==> src/rtl/io_master.sv <==
// io_master: single-outstanding CPU-to-peripheral IO bus master.
// A request accepted in IDLE is driven onto the peripheral bus during ACCESS
// until the peripheral signals ready or the cycle budget runs out. The result
// is reported as a one-cycle pulse in RESP.
module io_master #(
  parameter int unsigned TIMEOUT_CYCLES = 255
) (
  input  logic        i_clk,
  input  logic        i_rst,
  input  logic        i_req_valid,
  output logic        o_req_ready,
  input  logic        i_req_we,
  input  logic [15:0] i_req_addr,
  input  logic [15:0] i_req_wdata,
  output logic        o_resp_valid,
  output logic [15:0] o_resp_rdata,
  output logic        o_resp_err,
  output logic [15:0] o_addr,
  output logic        o_sel,
  output logic        o_we,
  output logic        o_re,
  output logic [15:0] o_wdata,
  input  logic [15:0] i_rdata,
  input  logic        i_rdy
);

  typedef enum logic [1:0] {
    S_IDLE,
    S_ACCESS,
    S_RESP
  } state_t;

  // Counter value seen in the final permitted ACCESS cycle (counter starts at 0).
  localparam logic [7:0] LP_LAST = 8'(TIMEOUT_CYCLES - 1);

  state_t      r_state;
  logic [7:0]  r_cnt;
  logic        r_req_ready;
  logic        r_resp_valid;
  logic [15:0] r_resp_rdata;
  logic        r_resp_err;
  logic [15:0] r_addr;
  logic        r_sel;
  logic        r_we;
  logic        r_re;
  logic [15:0] r_wdata;

  // The bus registers double as the latched request: they hold the accepted
  // we/addr/wdata for the whole ACCESS phase and are zeroed outside it.
  // Controller FSM with all outputs registered alongside the state.
  always_ff @(posedge i_clk) begin
    if (!i_rst) begin
      r_state      <= S_IDLE;
      r_cnt        <= '0;
      r_req_ready  <= 1'b1;
      r_resp_valid <= 1'b0;
      r_resp_rdata <= '0;
      r_resp_err   <= 1'b0;
      r_addr       <= '0;
      r_sel        <= 1'b0;
      r_we         <= 1'b0;
      r_re         <= 1'b0;
      r_wdata      <= '0;
    end else begin
      case (r_state)
        S_IDLE: begin
          if (i_req_valid && r_req_ready) begin
            r_state     <= S_ACCESS;
            r_req_ready <= 1'b0;
            r_cnt       <= '0;
            r_sel       <= 1'b1;
            r_addr      <= i_req_addr;
            r_wdata     <= i_req_wdata;
            r_we        <= i_req_we;
            r_re        <= ~i_req_we;
          end
        end
        S_ACCESS: begin
          // Ready takes priority over timeout in the last permitted cycle.
          if (i_rdy || (r_cnt == LP_LAST)) begin
            r_state      <= S_RESP;
            r_resp_valid <= 1'b1;
            r_resp_err   <= ~i_rdy;
            r_resp_rdata <= (i_rdy && !r_we) ? i_rdata : '0;
            r_sel        <= 1'b0;
            r_we         <= 1'b0;
            r_re         <= 1'b0;
            r_addr       <= '0;
            r_wdata      <= '0;
          end else begin
            r_cnt <= r_cnt + 8'd1;
          end
        end
        S_RESP: begin
          r_resp_valid <= 1'b0;
          r_req_ready  <= 1'b1;
          r_state      <= S_IDLE;
        end
        default: begin
          r_state     <= S_IDLE;
          r_req_ready <= 1'b1;
        end
      endcase
    end
  end

  assign o_req_ready  = r_req_ready;
  assign o_resp_valid = r_resp_valid;
  assign o_resp_rdata = r_resp_rdata;
  assign o_resp_err   = r_resp_err;
  assign o_addr       = r_addr;
  assign o_sel        = r_sel;
  assign o_we         = r_we;
  assign o_re         = r_re;
  assign o_wdata      = r_wdata;

endmodule

==> config.mk <==
export PLATFORM = ihp-sg13g2
export DESIGN_NAME = io_master
export DESIGN_NICKNAME = d
export VERILOG_FILES = /design/src/rtl/io_master.sv
export SDC_FILE = /design/constraint.sdc
export NUM_CORES = 1
export LEC_CHECK = 0
export ABC_AREA = 1
export BUFFER_PORTS_ARGS = -buffer_cell sg13g2_buf_2
export CORE_UTILIZATION = 42
export CTS_CLUSTER_DIAMETER = 200
export DETAILED_ROUTE_END_ITERATION = 8
export PLACE_DENSITY = 0.7
export SYNTH_ARGS = -nofsm -noshare
export SYNTH_HDL_FRONTEND = slang
export SYNTH_SLANG_ARGS = --single-unit
==> constraint.sdc <==
create_clock -name i_clk -period 1.3 [get_ports i_clk]
set_input_delay 0.195 -clock i_clk [delete_from_list [all_inputs] [get_ports i_clk]]
set_output_delay 0.195 -clock i_clk [all_outputs]
set_load 0.01 [all_outputs]
==> ihp-sg13g2_excerpts/config.mk <==
# Some lines of ihp-sg13g2/config.mk
# The design's config.mk overrides what is set with ?=.
export DONT_USE_CELLS += \
sg13g2_lgcp_1 \
sg13g2_sighold \
sg13g2_slgcp_1 \
sg13g2_dfrbp_2
export CORE_MARGIN ?= 17.5
export PLACE_DENSITY ?= 0.65
export MIN_ROUTING_LAYER    ?= Metal2
export MAX_ROUTING_LAYER    ?= Metal5
==> ihp-sg13g2_excerpts/tech.lef <==
# Some lines of ihp-sg13g2/lef/sg13g2_tech.lef
LAYER Metal1
  TYPE ROUTING ;
  DIRECTION HORIZONTAL ;
  PITCH 0.42 ;
  WIDTH 0.16 ;
END Metal1
LAYER Metal2
  TYPE ROUTING ;
  DIRECTION VERTICAL ;
  PITCH 0.48 ;
  WIDTH 0.20 ;
END Metal2
LAYER Metal3
  TYPE ROUTING ;
  DIRECTION HORIZONTAL ;
  PITCH 0.42 ;
  WIDTH 0.20 ;
END Metal3
LAYER Metal4
  TYPE ROUTING ;
  DIRECTION VERTICAL ;
  PITCH 0.48 ;
  WIDTH 0.20 ;
END Metal4
LAYER Metal5
  TYPE ROUTING ;
  DIRECTION HORIZONTAL ;
  PITCH 0.42 ;
  WIDTH 0.20 ;
END Metal5
# Some lines of ihp-sg13g2/lef/sg13g2_stdcell.lef
SITE CoreSite
  CLASS CORE ;
  SIZE 0.48 BY 3.78 ;
END CoreSite
==> ihp-sg13g2_excerpts/setRC.tcl <==
# Some lines of ihp-sg13g2/setRC.tcl
# Resistance in kohm and capacitance in pF, per um of wire. Final timing uses extracted values instead.
set_layer_rc -layer Metal2 -resistance 2.53519E-03 -capacitance 1.69121E-04
set_layer_rc -layer Metal3 -resistance 1.54329E-03 -capacitance 1.82832E-04
set_layer_rc -layer Metal4 -resistance 6.31424E-04 -capacitance 1.66454E-04
set_layer_rc -layer Metal5 -resistance 6.84051E-04 -capacitance 8.57431E-05
set_wire_rc -signal -resistance 2.07259E-03 -capacitance 1.73072E-04
set_wire_rc -clock -resistance 2.48603E-03 -capacitance 1.44812E-04
==> ihp-sg13g2_excerpts/cells.lib <==
/* An excerpt, not the whole library; the values are those that the flow read. It holds, for a
   selection of cell families, the type with the most total area after synthesis of run 1. It also
   covers part of the worst setup path after layout of run 1. Some of that path's arcs have their
   delay table, with only the index points near the path's slews and loads. Of an arc's conditions,
   only those that set its delay on the path are kept. Everything else is left out. */
/* ihp-sg13g2/lib/sg13g2_stdcell_typ_1p20V_25C.lib */
library (sg13g2_stdcell_typ_1p20V_25C) {
  delay_model : table_lookup;
  capacitive_load_unit (1,pf);
  leakage_power_unit : "1pW";
  time_unit : "1ns";
  voltage_unit : "1V";
  nom_temperature : 25;
  nom_voltage : 1.2;
  operating_conditions (sg13g2_stdcell_typ_1p20V_25C) {
    process : 1;
    temperature : 25;
    voltage : 1.2;
  }
  lu_table_template (TIMING_DELAY_7x7ds1) {
    variable_1 : input_net_transition;
    variable_2 : total_output_net_capacitance;
  }
  cell (sg13g2_a22oi_1) {
    area : 10.8486;
    cell_leakage_power : 138.865;
    pin (Y) {
      direction : "output";
      function : "!((A1*A2)+(B1*B2))";
      timing () {
        related_pin : "B2";
        timing_sense : negative_unate;
        timing_type : combinational;
        when : "(A1 * !A2)";
        cell_fall (TIMING_DELAY_7x7ds1) {
          index_1 ("0.0186, 0.0966, 0.174");
          index_2 ("0.001, 0.0234");
          values ( \
            "0.0346027, 0.128508", \
            "0.0598503, 0.170419", \
            "0.0741788, 0.206527" \
          );
        }
      }
    }
    pin (A1) {
      direction : "input";
      capacitance : 0.00310361;
    }
    pin (A2) {
      direction : "input";
      capacitance : 0.00309569;
    }
    pin (B1) {
      direction : "input";
      capacitance : 0.00303787;
    }
    pin (B2) {
      direction : "input";
      capacitance : 0.00301539;
    }
  }
  cell (sg13g2_buf_1) {
    area : 7.2576;
    pin (X) {
      direction : "output";
      function : "A";
      timing () {
        related_pin : "A";
        timing_sense : positive_unate;
        timing_type : combinational;
        cell_rise (TIMING_DELAY_7x7ds1) {
          index_1 ("0.0186, 0.0966, 0.174");
          index_2 ("0.0234, 0.039, 0.0648");
          values ( \
            "0.115315, 0.158891, 0.230819", \
            "0.149228, 0.192875, 0.26469", \
            "0.170779, 0.214343, 0.286279" \
          );
        }
      }
    }
    pin (A) {
      direction : "input";
      capacitance : 0.00226339;
    }
  }
  cell (sg13g2_dfrbpq_1) {
    area : 48.9888;
    cell_leakage_power : 510.516;
    pin (Q) {
      direction : "output";
      function : "IQ";
    }
    pin (CLK) {
      direction : "input";
      capacitance : 0.00276968;
    }
    pin (D) {
      direction : "input";
      capacitance : 0.00141962;
    }
    pin (RESET_B) {
      direction : "input";
      capacitance : 0.00508666;
    }
    ff (IQ,IQN) {
      clear : "RESET_B'";
      clocked_on : "CLK";
      next_state : "D";
    }
  }
  cell (sg13g2_nand3_1) {
    area : 9.072;
    cell_leakage_power : 87.1848;
    pin (Y) {
      direction : "output";
      function : "!(A*B*C)";
      timing () {
        related_pin : "A";
        timing_sense : negative_unate;
        timing_type : combinational;
        cell_fall (TIMING_DELAY_7x7ds1) {
          index_1 ("0.0186, 0.0966");
          index_2 ("0.001, 0.0234, 0.039");
          values ( \
            "0.0439296, 0.180243, 0.273306", \
            "0.0694206, 0.217081, 0.310674" \
          );
        }
      }
    }
    pin (A) {
      direction : "input";
      capacitance : 0.00287977;
    }
    pin (B) {
      direction : "input";
      capacitance : 0.00300949;
    }
    pin (C) {
      direction : "input";
      capacitance : 0.00297917;
    }
  }
  cell (sg13g2_nor2_1) {
    area : 7.2576;
    cell_leakage_power : 82.9235;
    pin (Y) {
      direction : "output";
      function : "!(A+B)";
      timing () {
        related_pin : "B";
        timing_sense : negative_unate;
        timing_type : combinational;
        cell_fall (TIMING_DELAY_7x7ds1) {
          index_1 ("0.0186, 0.0966");
          index_2 ("0.001, 0.0234");
          values ( \
            "0.0219387, 0.0737406", \
            "0.0431965, 0.119781" \
          );
        }
      }
    }
    pin (A) {
      direction : "input";
      capacitance : 0.00304068;
    }
    pin (B) {
      direction : "input";
      capacitance : 0.00291906;
    }
  }
  cell (sg13g2_o21ai_1) {
    area : 9.072;
    cell_leakage_power : 126.64;
    pin (Y) {
      direction : "output";
      function : "!((A1+A2)*B1)";
    }
    pin (A1) {
      direction : "input";
      capacitance : 0.00337155;
    }
    pin (A2) {
      direction : "input";
      capacitance : 0.0033406;
    }
    pin (B1) {
      direction : "input";
      capacitance : 0.00320963;
    }
  }
}
Word-level counts from Yosys, hierarchy flattened
Cells that the tools add are included.
- register bits after elaboration: 64
- bits of input ports: 53
- output and inout port bits: 54
- add/subtract/negate cells: 1
- eq/ne operators: 6
- muxes and demuxes: 23
- bitwise logic cells: 3
- reduce and logical (&&, ||, !) cells: 13
- operators by type and width (kind ; count):
    $mux W16 ; 4
    $pmux W16 S2 ; 2
    $mux W8 ; 2
    $pmux W8 S2 ; 1
    $pmux W1 S2 ; 5
    $add A8 B1 Y8 const B ; 1
    $eq A8 B8 Y1 const B ; 1
    $reduce_and A2 Y1 ; 4
    $mux W1 ; 6
    $ne A2 B2 Y1 const B ; 3
    $reduce_and A3 Y1 ; 2
    $mux W2 ; 2
    $pmux W2 S2 ; 1
    $reduce_bool A2 Y1 ; 2
    $not A1 Y1 ; 3
    $eq A2 B1 Y1 const B ; 1
    $eq A2 B2 Y1 const B ; 1
    $logic_and A1 B1 Y1 ; 2
    $logic_not A2 Y1 ; 1
    $logic_not A1 Y1 ; 1
    $logic_or A1 B1 Y1 ; 1

Longest topological paths before layout
Gate-level depths: netlist of run 1.
- depth in word-level cells: 4
- gate-level depth with buffers: 10
- gate-level depth less buffers: 9

Worst setup path after synthesis of run 1
OpenSTA, ideal clock, no wires.
- kind: flip-flop to flip-flop
- start: register r_cnt[0]
- end: register r_we (netlist: o_we)
- arrival: 0.835 ns
- required time: 1.174 ns
- setup slack: 0.339 ns
- cell stages (with the launch flop): 10
- path buffers: 1
- period minus slack after synthesis: 0.961 ns
- cell sequence: dfrbpq_1 -> inv_2 -> nand2_1 -> nor2_1 -> nand2_2 -> nand3_1 -> nand2_2 -> buf_8 -> nand2_1 -> a21oi_1
- longest elaborated chain between the ends: 4
- RTL lines (what ; line ; text):
    start, declared ; 37 ; logic [7:0] r_cnt;
    start signal, assigned ; 91 ; r_cnt <= r_cnt + 8'd1;
    $eq A8 B8 Y1 ; 80 ; if (i_rdy || (r_cnt == LP_LAST)) begin
    $logic_or A1 B1 Y1 ; 80 ;
    $ne A2 B2 Y1 (no line) ; -- ;
    $reduce_and A3 Y1 (no line) ; -- ;
    end signal, assigned ; 74 ; r_we <= i_req_we;
    end, declared ; 44 ; logic r_we;
No other way between the ends.
A chain may end at the register's enable or synchronous reset.

Final worst setup path of run 1
- start: register r_cnt[0]
- end: register r_wdata[7] (netlist: o_wdata[7])
- longest elaborated chain between the ends: 4
- RTL lines (what ; line ; text):
    $eq A8 B8 Y1 ; 80 ;
    $logic_or A1 B1 Y1 ; 80 ;
    $ne A2 B2 Y1 (no line) ; -- ;
    $reduce_and A3 Y1 (no line) ; -- ;
    end signal, assigned ; 73 ; r_wdata <= i_req_wdata;
    end, declared ; 46 ; logic [15:0] r_wdata;
No other way between the ends.

Cells and area after synthesis of run 1, for the excerpt's cell types
- cells by type (library cell ; count ; area (um2)):
    dfrbpq_1 ; 64 ; 3135.3
    a22oi_1 ; 33 ; 358.0
    nor2_1 ; 42 ; 304.8
    nand3_1 ; 20 ; 181.4
    o21ai_1 ; 19 ; 172.4
    buf_1 ; 11 ; 79.8
    other types (15) ; 92 ; 820.1
    all cells ; 281 ; 5051.9

Cell delays on the worst setup path of the routed design of run 1
Loads are pin plus wire capacitance. Wire resistance can move a delay away from a plain table lookup.
- kind: flip-flop to flip-flop
- launch clock arrival: 0.3264 ns
- arc by arc (library cell ; timing arc ; transitions ; wire delay to the input (ns) ; input slew (ns) ; fanout ; output load (pF) ; cell delay (ns) ; output arrival (ns)):
    dfrbpq_1 ; CLK to Q ; rise to rise ; 0.0000 ; 0.0312 ; 4 ; 0.0201 ; 0.2180 ; 0.5444
    inv_2 ; A to Y ; rise to fall ; 0.0001 ; 0.0889 ; 2 ; 0.0072 ; 0.0434 ; 0.5879
    nand2_1 ; A to Y ; fall to rise ; 0.0000 ; 0.0284 ; 1 ; 0.0043 ; 0.0352 ; 0.6232
    nor2_1 ; B to Y ; rise to fall ; 0.0000 ; 0.0354 ; 1 ; 0.0079 ; 0.0441 ; 0.6673
    nand2_2 ; A to Y ; fall to rise ; 0.0001 ; 0.0388 ; 2 ; 0.0082 ; 0.0367 ; 0.7041
    nand3_1 ; A to Y ; rise to fall ; 0.0001 ; 0.0319 ; 3 ; 0.0158 ; 0.1391 ; 0.8433
    nand2_2 ; A to Y ; fall to rise ; 0.0004 ; 0.1505 ; 5 ; 0.0224 ; 0.0954 ; 0.9391
    buf_4 ; A to X ; rise to rise ; 0.0002 ; 0.0771 ; 6 ; 0.0252 ; 0.1220 ; 1.0613
    buf_1 ; A to X ; rise to rise ; 0.0004 ; 0.0426 ; 7 ; 0.0368 ; 0.1628 ; 1.2245
    a22oi_1 ; B2 to Y ; rise to fall ; 0.0004 ; 0.1552 ; 1 ; 0.0042 ; 0.0888 ; 1.3137
    nor2_1 ; B to Y ; fall to rise ; 0.0000 ; 0.0758 ; 1 ; 0.0035 ; 0.0680 ; 1.3816
- arrival: 1.3817 ns
- required time: 1.5045 ns
- setup slack: 0.1228 ns

==> flow_summary.json, run 1 <==
{
  "area_growth_pct": 36.6,
  "final_common_cell": "buf_2",
  "relSlewSlack_pct": 91.6,
  "post-route-min-period_ns": 1.18,
  "grt_overflow_total": 0,
  "first_global_vias": 2526,
  "wl_metal4_um": 210,
  "vdd_ir_drop_max_mv": 9.91,
  "vias": 2425,
  "crit_path_end_kind": "flip-flop",
  "multi_input_area_um2": 1610,
  "drcViolationCount": 0,
  "seq_area_um2": 3140,
  "initial_utilization_pct": 43.8,
  "fin_cells": 480,
  "final_antenna_net_count": 0,
  "die_area_um2": 20900,
  "holdPathStages": 3,
  "wirelength_mm": 10.4,
  "io_buffer_count": 106,
  "leakage_nw": 321,
  "hold_slack_ns": 0.0462,
  "cts-root-buf": "buf_4",
  "drive_gt1_share_pct": 28.5,
  "yosys_register_bits": 64,
  "nFillCells": 647,
  "cpMaxStageDelayCell": "dfrbpq_1",
  "critPathLaunchType": "flip-flop",
  "fmax_mhz": 849,
  "viasPerCell": 5.05,
  "critPathTopFamily": "simple AND/OR/NAND/NOR gates",
  "fin_tns_setup_ns": 0,
  "hold_class": "in2reg",
  "hold_violations": 0,
  "path_depth": 10,
  "die_w_um": 145,
  "htreeDepth": 4,
  "drt-initial-drc-count": 112,
  "yosysSeqAreaShare_pct": 62.1,
  "cpPeakStageDelay_ns": 0.22,
  "fin_ws_ns": 0.123,
  "wl_per_cell_um": 21.7,
  "finalSetupViolations": 0,
  "crit_required_ns": 1.50,
  "failed_checks": "fanout limit",
  "avgSynthCellArea_um2": 18.0,
  "reg2reg_depth": 10,
  "grt_use_total_pct": 6.98,
  "top_layer": "Metal4",
  "ys_top_cells_by_area": "dfrbpq_1 (62%), a22oi_1 (7.1%), nor2_1 (6.0%), nand3_1 (3.6%), nand2b_1 (3.4%)",
  "cp_cell_sequence": "inv_2 -> nand2_1 -> nor2_1 -> nand2_2 -> nand3_1 -> nand2_2 -> buf_4 -> buf_1 -> a22oi_1 -> nor2_1",
  "grt_first_pass_wirelength_mm": 16.3,
  "coreArea_um2": 11500,
  "grt_max_degree": 17,
  "place_ws_ns": 0.0716,
  "dp_hpwl_mm": 8.40,
  "ioPinCount": 107,
  "netlist_area_um2": 5050,
  "arrival_ns": 1.38,
  "synth_top_area_share_pct": 62.1,
  "synth_top_area_cell": "dfrbpq_1",
  "outcome": "complete, but fails checks",
  "crit_type": "reg2reg",
  "fp.dieH_um": 145,
  "cts_tree": "done",
  "drt-metal2-wl_mm": 5.81,
  "synth_ff_type": "dfrbpq_1",
  "netlist_instances": 281,
  "p_per_area_nw_per_um2": 683,
  "slew_viol_final": 0,
  "clock_path_buffers": 2,
  "yosys_warnings": 1,
  "gp_congestion": 0.569,
  "tap_cells": 0,
  "drv_fanout": 1,
  "finalClockSkew_ns": 0.00222,
  "wl_metal3_mm": 4.39,
  "cts_sinks": 64,
  "critical_path_buf_inv_count": 3,
  "clk_pin_slew_ns": 0.03,
  "rsz0062_at_grt": "false",
  "tightest_slew_ns": 0.211,
  "cts_made_buffers": 17,
  "maxCapViolCount": 0,
  "clkLatencyLatePin_ns": 0.33,
  "antenna_found_initial": 0,
  "yosysUniqueCellTypes": 21,
  "timing.final.crit_share_pct": 90.6,
  "worst-path-max-fanout": 7,
  "numPlacedInstances": 462,
  "rows": 28,
  "n_antenna_cell": 0,
  "final_cell_mix": "buf_2 (109), dfrbpq_1 (64), tiehi (64)",
  "first_pass_iters": 4,
  "final_nets": 535
}
## state kept, by name (all words and copies together), names as in the netlist
name,count
r_state,2
o_resp_err,1
o_we,1
o_wdata,16
o_resp_valid,1
r_cnt,8
o_resp_rdata,16
o_addr,16
o_sel,1
o_re,1
o_req_ready,1
## stage by stage
stage,util [%],total power [mW],instance area [um^2]
detailed placement,56.4,3.29,6500
global route,59.9,4.90,6900
finish,59.9,4.71,6900
global placement,56.4,3.28,6500
CTS,59.8,4.75,6890
floorplan,-,3.12,5510
## final cells by class
class / instances / area share [%]
tie: 64 / 6.73
sequential: 64 / 45.4
clock buffer: 17 / 5.68
multi-input combinational: 181 / 23.4
inverter: 17 / 1.45
timing repair buffer: 137 / 17.4
## repair_timing
action | 4_1_cts | 5_1_grt
hold buffers | 0 | 0
setup endpoints to repair | 0 | 13
hold endpoints to repair | 0 | 0
gates resized for setup | 0 | 1
setup buffers | 0 | 1
## cell usage after synthesis (4+ instances only)
cell type / n
a21oi_1: 16
a22oi_1: 33
buf_1: 11
dfrbpq_1: 64
inv_1: 13
inv_2: 4
nand2_1: 20
nand2b_1: 19
nand3_1: 20
nor2_1: 42
nor2b_1: 4
o21ai_1: 19
## worst min-delay path: cells and delay by family
kind	cells	cell delay, ns
buffers and inverters	1	0.06
AO/OA/AOI/OAI	1	0.05
AND/OR/NAND/NOR	1	0.03
## logic make-up (layout without fill, tap and decap cells)
logic type      count (synthesis)  after routing  share of synthesized area (%)
compound gates                 69             69                           13.6
buf+inv                        35            171                           5.89
flops                          64             64                           62.1
other cells                     1             64                          0.144
simple gates                  112            112                           18.3
## where the power goes
group | internal, mW | switching, mW
combinational | 0.190 | 0.245
clock | 0.925 | 0.524
sequential | 2.79 | 0.0351
## path summary, 6_finish.rpt
check / from / to / slack, ns
max: r_cnt[0] / o_wdata[7] / 0.12
min: i_rdata[14] / o_resp_rdata[14] / 0.05
max reg2reg: r_cnt[0] / o_wdata[7] / 0.12
min reg2reg: r_cnt[6] / r_cnt[6] / 0.29
## per-layer routing
layer   global-route usage [%]  vias to the layer above
Metal2                    18.1                     1055
Metal5                       0                        -
Metal3                    10.7                       32
Metal1                       -                     1338
Metal4                       0                        0
(Power assumes the default switching activity.)
==> run 2, diff against run 1 <==
--- a/config.mk
+++ b/config.mk
@@ -7,10 +7,10 @@
 export LEC_CHECK = 0
 export ABC_AREA = 1
 export BUFFER_PORTS_ARGS = -buffer_cell sg13g2_buf_2
-export CORE_UTILIZATION = 42
+export CORE_UTILIZATION = 50
 export CTS_CLUSTER_DIAMETER = 200
 export DETAILED_ROUTE_END_ITERATION = 8
-export PLACE_DENSITY = 0.7
+export PLACE_DENSITY = 0.81
 export SYNTH_ARGS = -nofsm -noshare
 export SYNTH_HDL_FRONTEND = slang
 export SYNTH_SLANG_ARGS = --single-unit
==> flow_summary.json, run 2 (synthesized netlist as in run 1, its figures left out) <==
{
  "outcome": "complete, but fails checks",
  "failed_checks": "fanout limit",
  "grt_max_degree": 17,
  "slew_viol_final": 0,
  "post_cts_resized": 0,
  "rows": 26,
  "ioPinCount": 107,
  "fp.dieH_um": 136,
  "n_antenna_cell": 0,
  "relSlewSlack_pct": 92.3,
  "drive_gt1_share_pct": 27.8,
  "maxCapViolCount": 0,
  "wirelength_mm": 10.6,
  "timing.final.crit_share_pct": 90.0,
  "cts_made_buffers": 17,
  "drv_fanout": 1,
  "hold_class": "in2reg",
  "critPathLaunchType": "flip-flop",
  "fin_ws_ns": 0.130,
  "final_cell_mix": "buf_2 (106), dfrbpq_1 (64), tiehi (64)",
  "fmax_mhz": 855,
  "wl_per_cell_um": 22.1,
  "coreArea_um2": 9810,
  "drcViolationCount": 0,
  "first_pass_iters": 4,
  "final_antenna_net_count": 0,
  "finalSetupViolations": 0,
  "clk_pin_slew_ns": 0.03,
  "tightest_slew_ns": 0.192,
  "first_global_vias": 2640,
  "drt-initial-drc-count": 102,
  "hold_violations": 0,
  "post-cts-setup-buffers": 0,
  "place_ws_ns": 0.133,
  "area_growth_pct": 36.1,
  "multi_input_area_um2": 1610,
  "arrival_ns": 1.37,
  "cts_sinks": 64,
  "io_buffer_count": 106,
  "tap_cells": 0,
  "leakage_nw": 221,
  "htreeDepth": 4,
  "crit_path_end_kind": "flip-flop",
  "viasPerCell": 5.04,
  "rsz0062_at_grt": "false",
  "nFillCells": 489,
  "final_common_cell": "buf_2",
  "die_w_um": 136,
  "grt_use_total_pct": 8.40,
  "die_area_um2": 18400,
  "clock_path_buffers": 2,
  "seq_area_um2": 3140,
  "cts-root-buf": "buf_4",
  "cts_tree": "done",
  "hold_buffers": 0,
  "final_nets": 533,
  "vias": 2408,
  "gp_congestion": 0.563,
  "clkLatencyLatePin_ns": 0.33,
  "worst-path-max-fanout": 8,
  "grt_first_pass_wirelength_mm": 16.8,
  "fin_tns_setup_ns": 0,
  "r2r_slack_ns": 0.13,
  "dp_hpwl_mm": 8.78,
  "crit_type": "reg2reg",
  "crit_required_ns": 1.50,
  "finalClockSkew_ns": 0.00417,
  "vdd_ir_drop_max_mv": 5.83,
  "grt_overflow_total": 0,
  "p_per_area_nw_per_um2": 683,
  "antenna_found_initial": 0,
  "post-route-min-period_ns": 1.17,
  "initial_utilization_pct": 51.5
}
==> run 2: cell count changes in the layout (fill, tap and decap cells not counted) <==
cell,delta
buf_2,-3
buf_1,+2
buf_4,-1
==> run 2: cell type report <==
class | instances | area share (%)
Sequential cell | 64 | 45.6
Clock buffer | 17 | 5.70
Timing Repair Buffer | 135 | 17.0
Multi-Input combinational cell | 181 | 23.5
Inverter | 17 | 1.45
Tie cell | 64 | 6.75
==> run 2: critical path, stage by stage (launching register included) <==
cell and delay [ns]:
dfrbpq_1 0.22, inv_2 0.05, nor2_2 0.09, nand3_1 0.18, nand2_2 0.13, buf_1 0.19
a22oi_1 0.09, nor2_1 0.09
==> run 2: metal layers <==
metal | wire (um) | share of wire, % | global-route usage, % | vias up
Metal1 | - | - | - | 1333
Metal5 | 0 | 0 | 0 | -
Metal2 | 6160 | 58 | 22.7 | 1044
Metal3 | 4260 | 40 | 12.0 | 31
Metal4 | 167 | 1.6 | 0.129 | 0
==> run 2: per-stage QoR <==
stage | total power [mW] | utilization [%] | cells | instance area (um^2) | hold WS (ns)
6_report | 4.70 | 70.1 | 478 | 6880 | 0.0444
5_1_grt | 4.87 | 70.1 | 478 | 6880 | 0.0336
4_1_cts | 4.73 | 70.1 | 478 | 6880 | 0.0363
3_5_place_dp | 3.29 | 66.1 | 461 | 6480 | 0.286
3_3_place_gp | 3.27 | 66.1 | 461 | 6480 | 0.280
2_1_floorplan | 3.12 | - | 344 | 5510 | 0.265
==> run 2: worst paths after layout <==
check,cells past startpoint,startpoint,endpoint
max reg2reg,7,r_state[0],o_wdata[14]
min reg2reg,2,r_cnt[6],r_cnt[6]
max,7,r_state[0],o_wdata[14]
min,3,i_rdata[5],o_resp_rdata[5]
==> run 2: report_power, final <==
group	switching (mW)	internal, mW
combinational	0.248	0.183
clock	0.509	0.925
sequential	0.0373	2.79
total	0.794	3.90
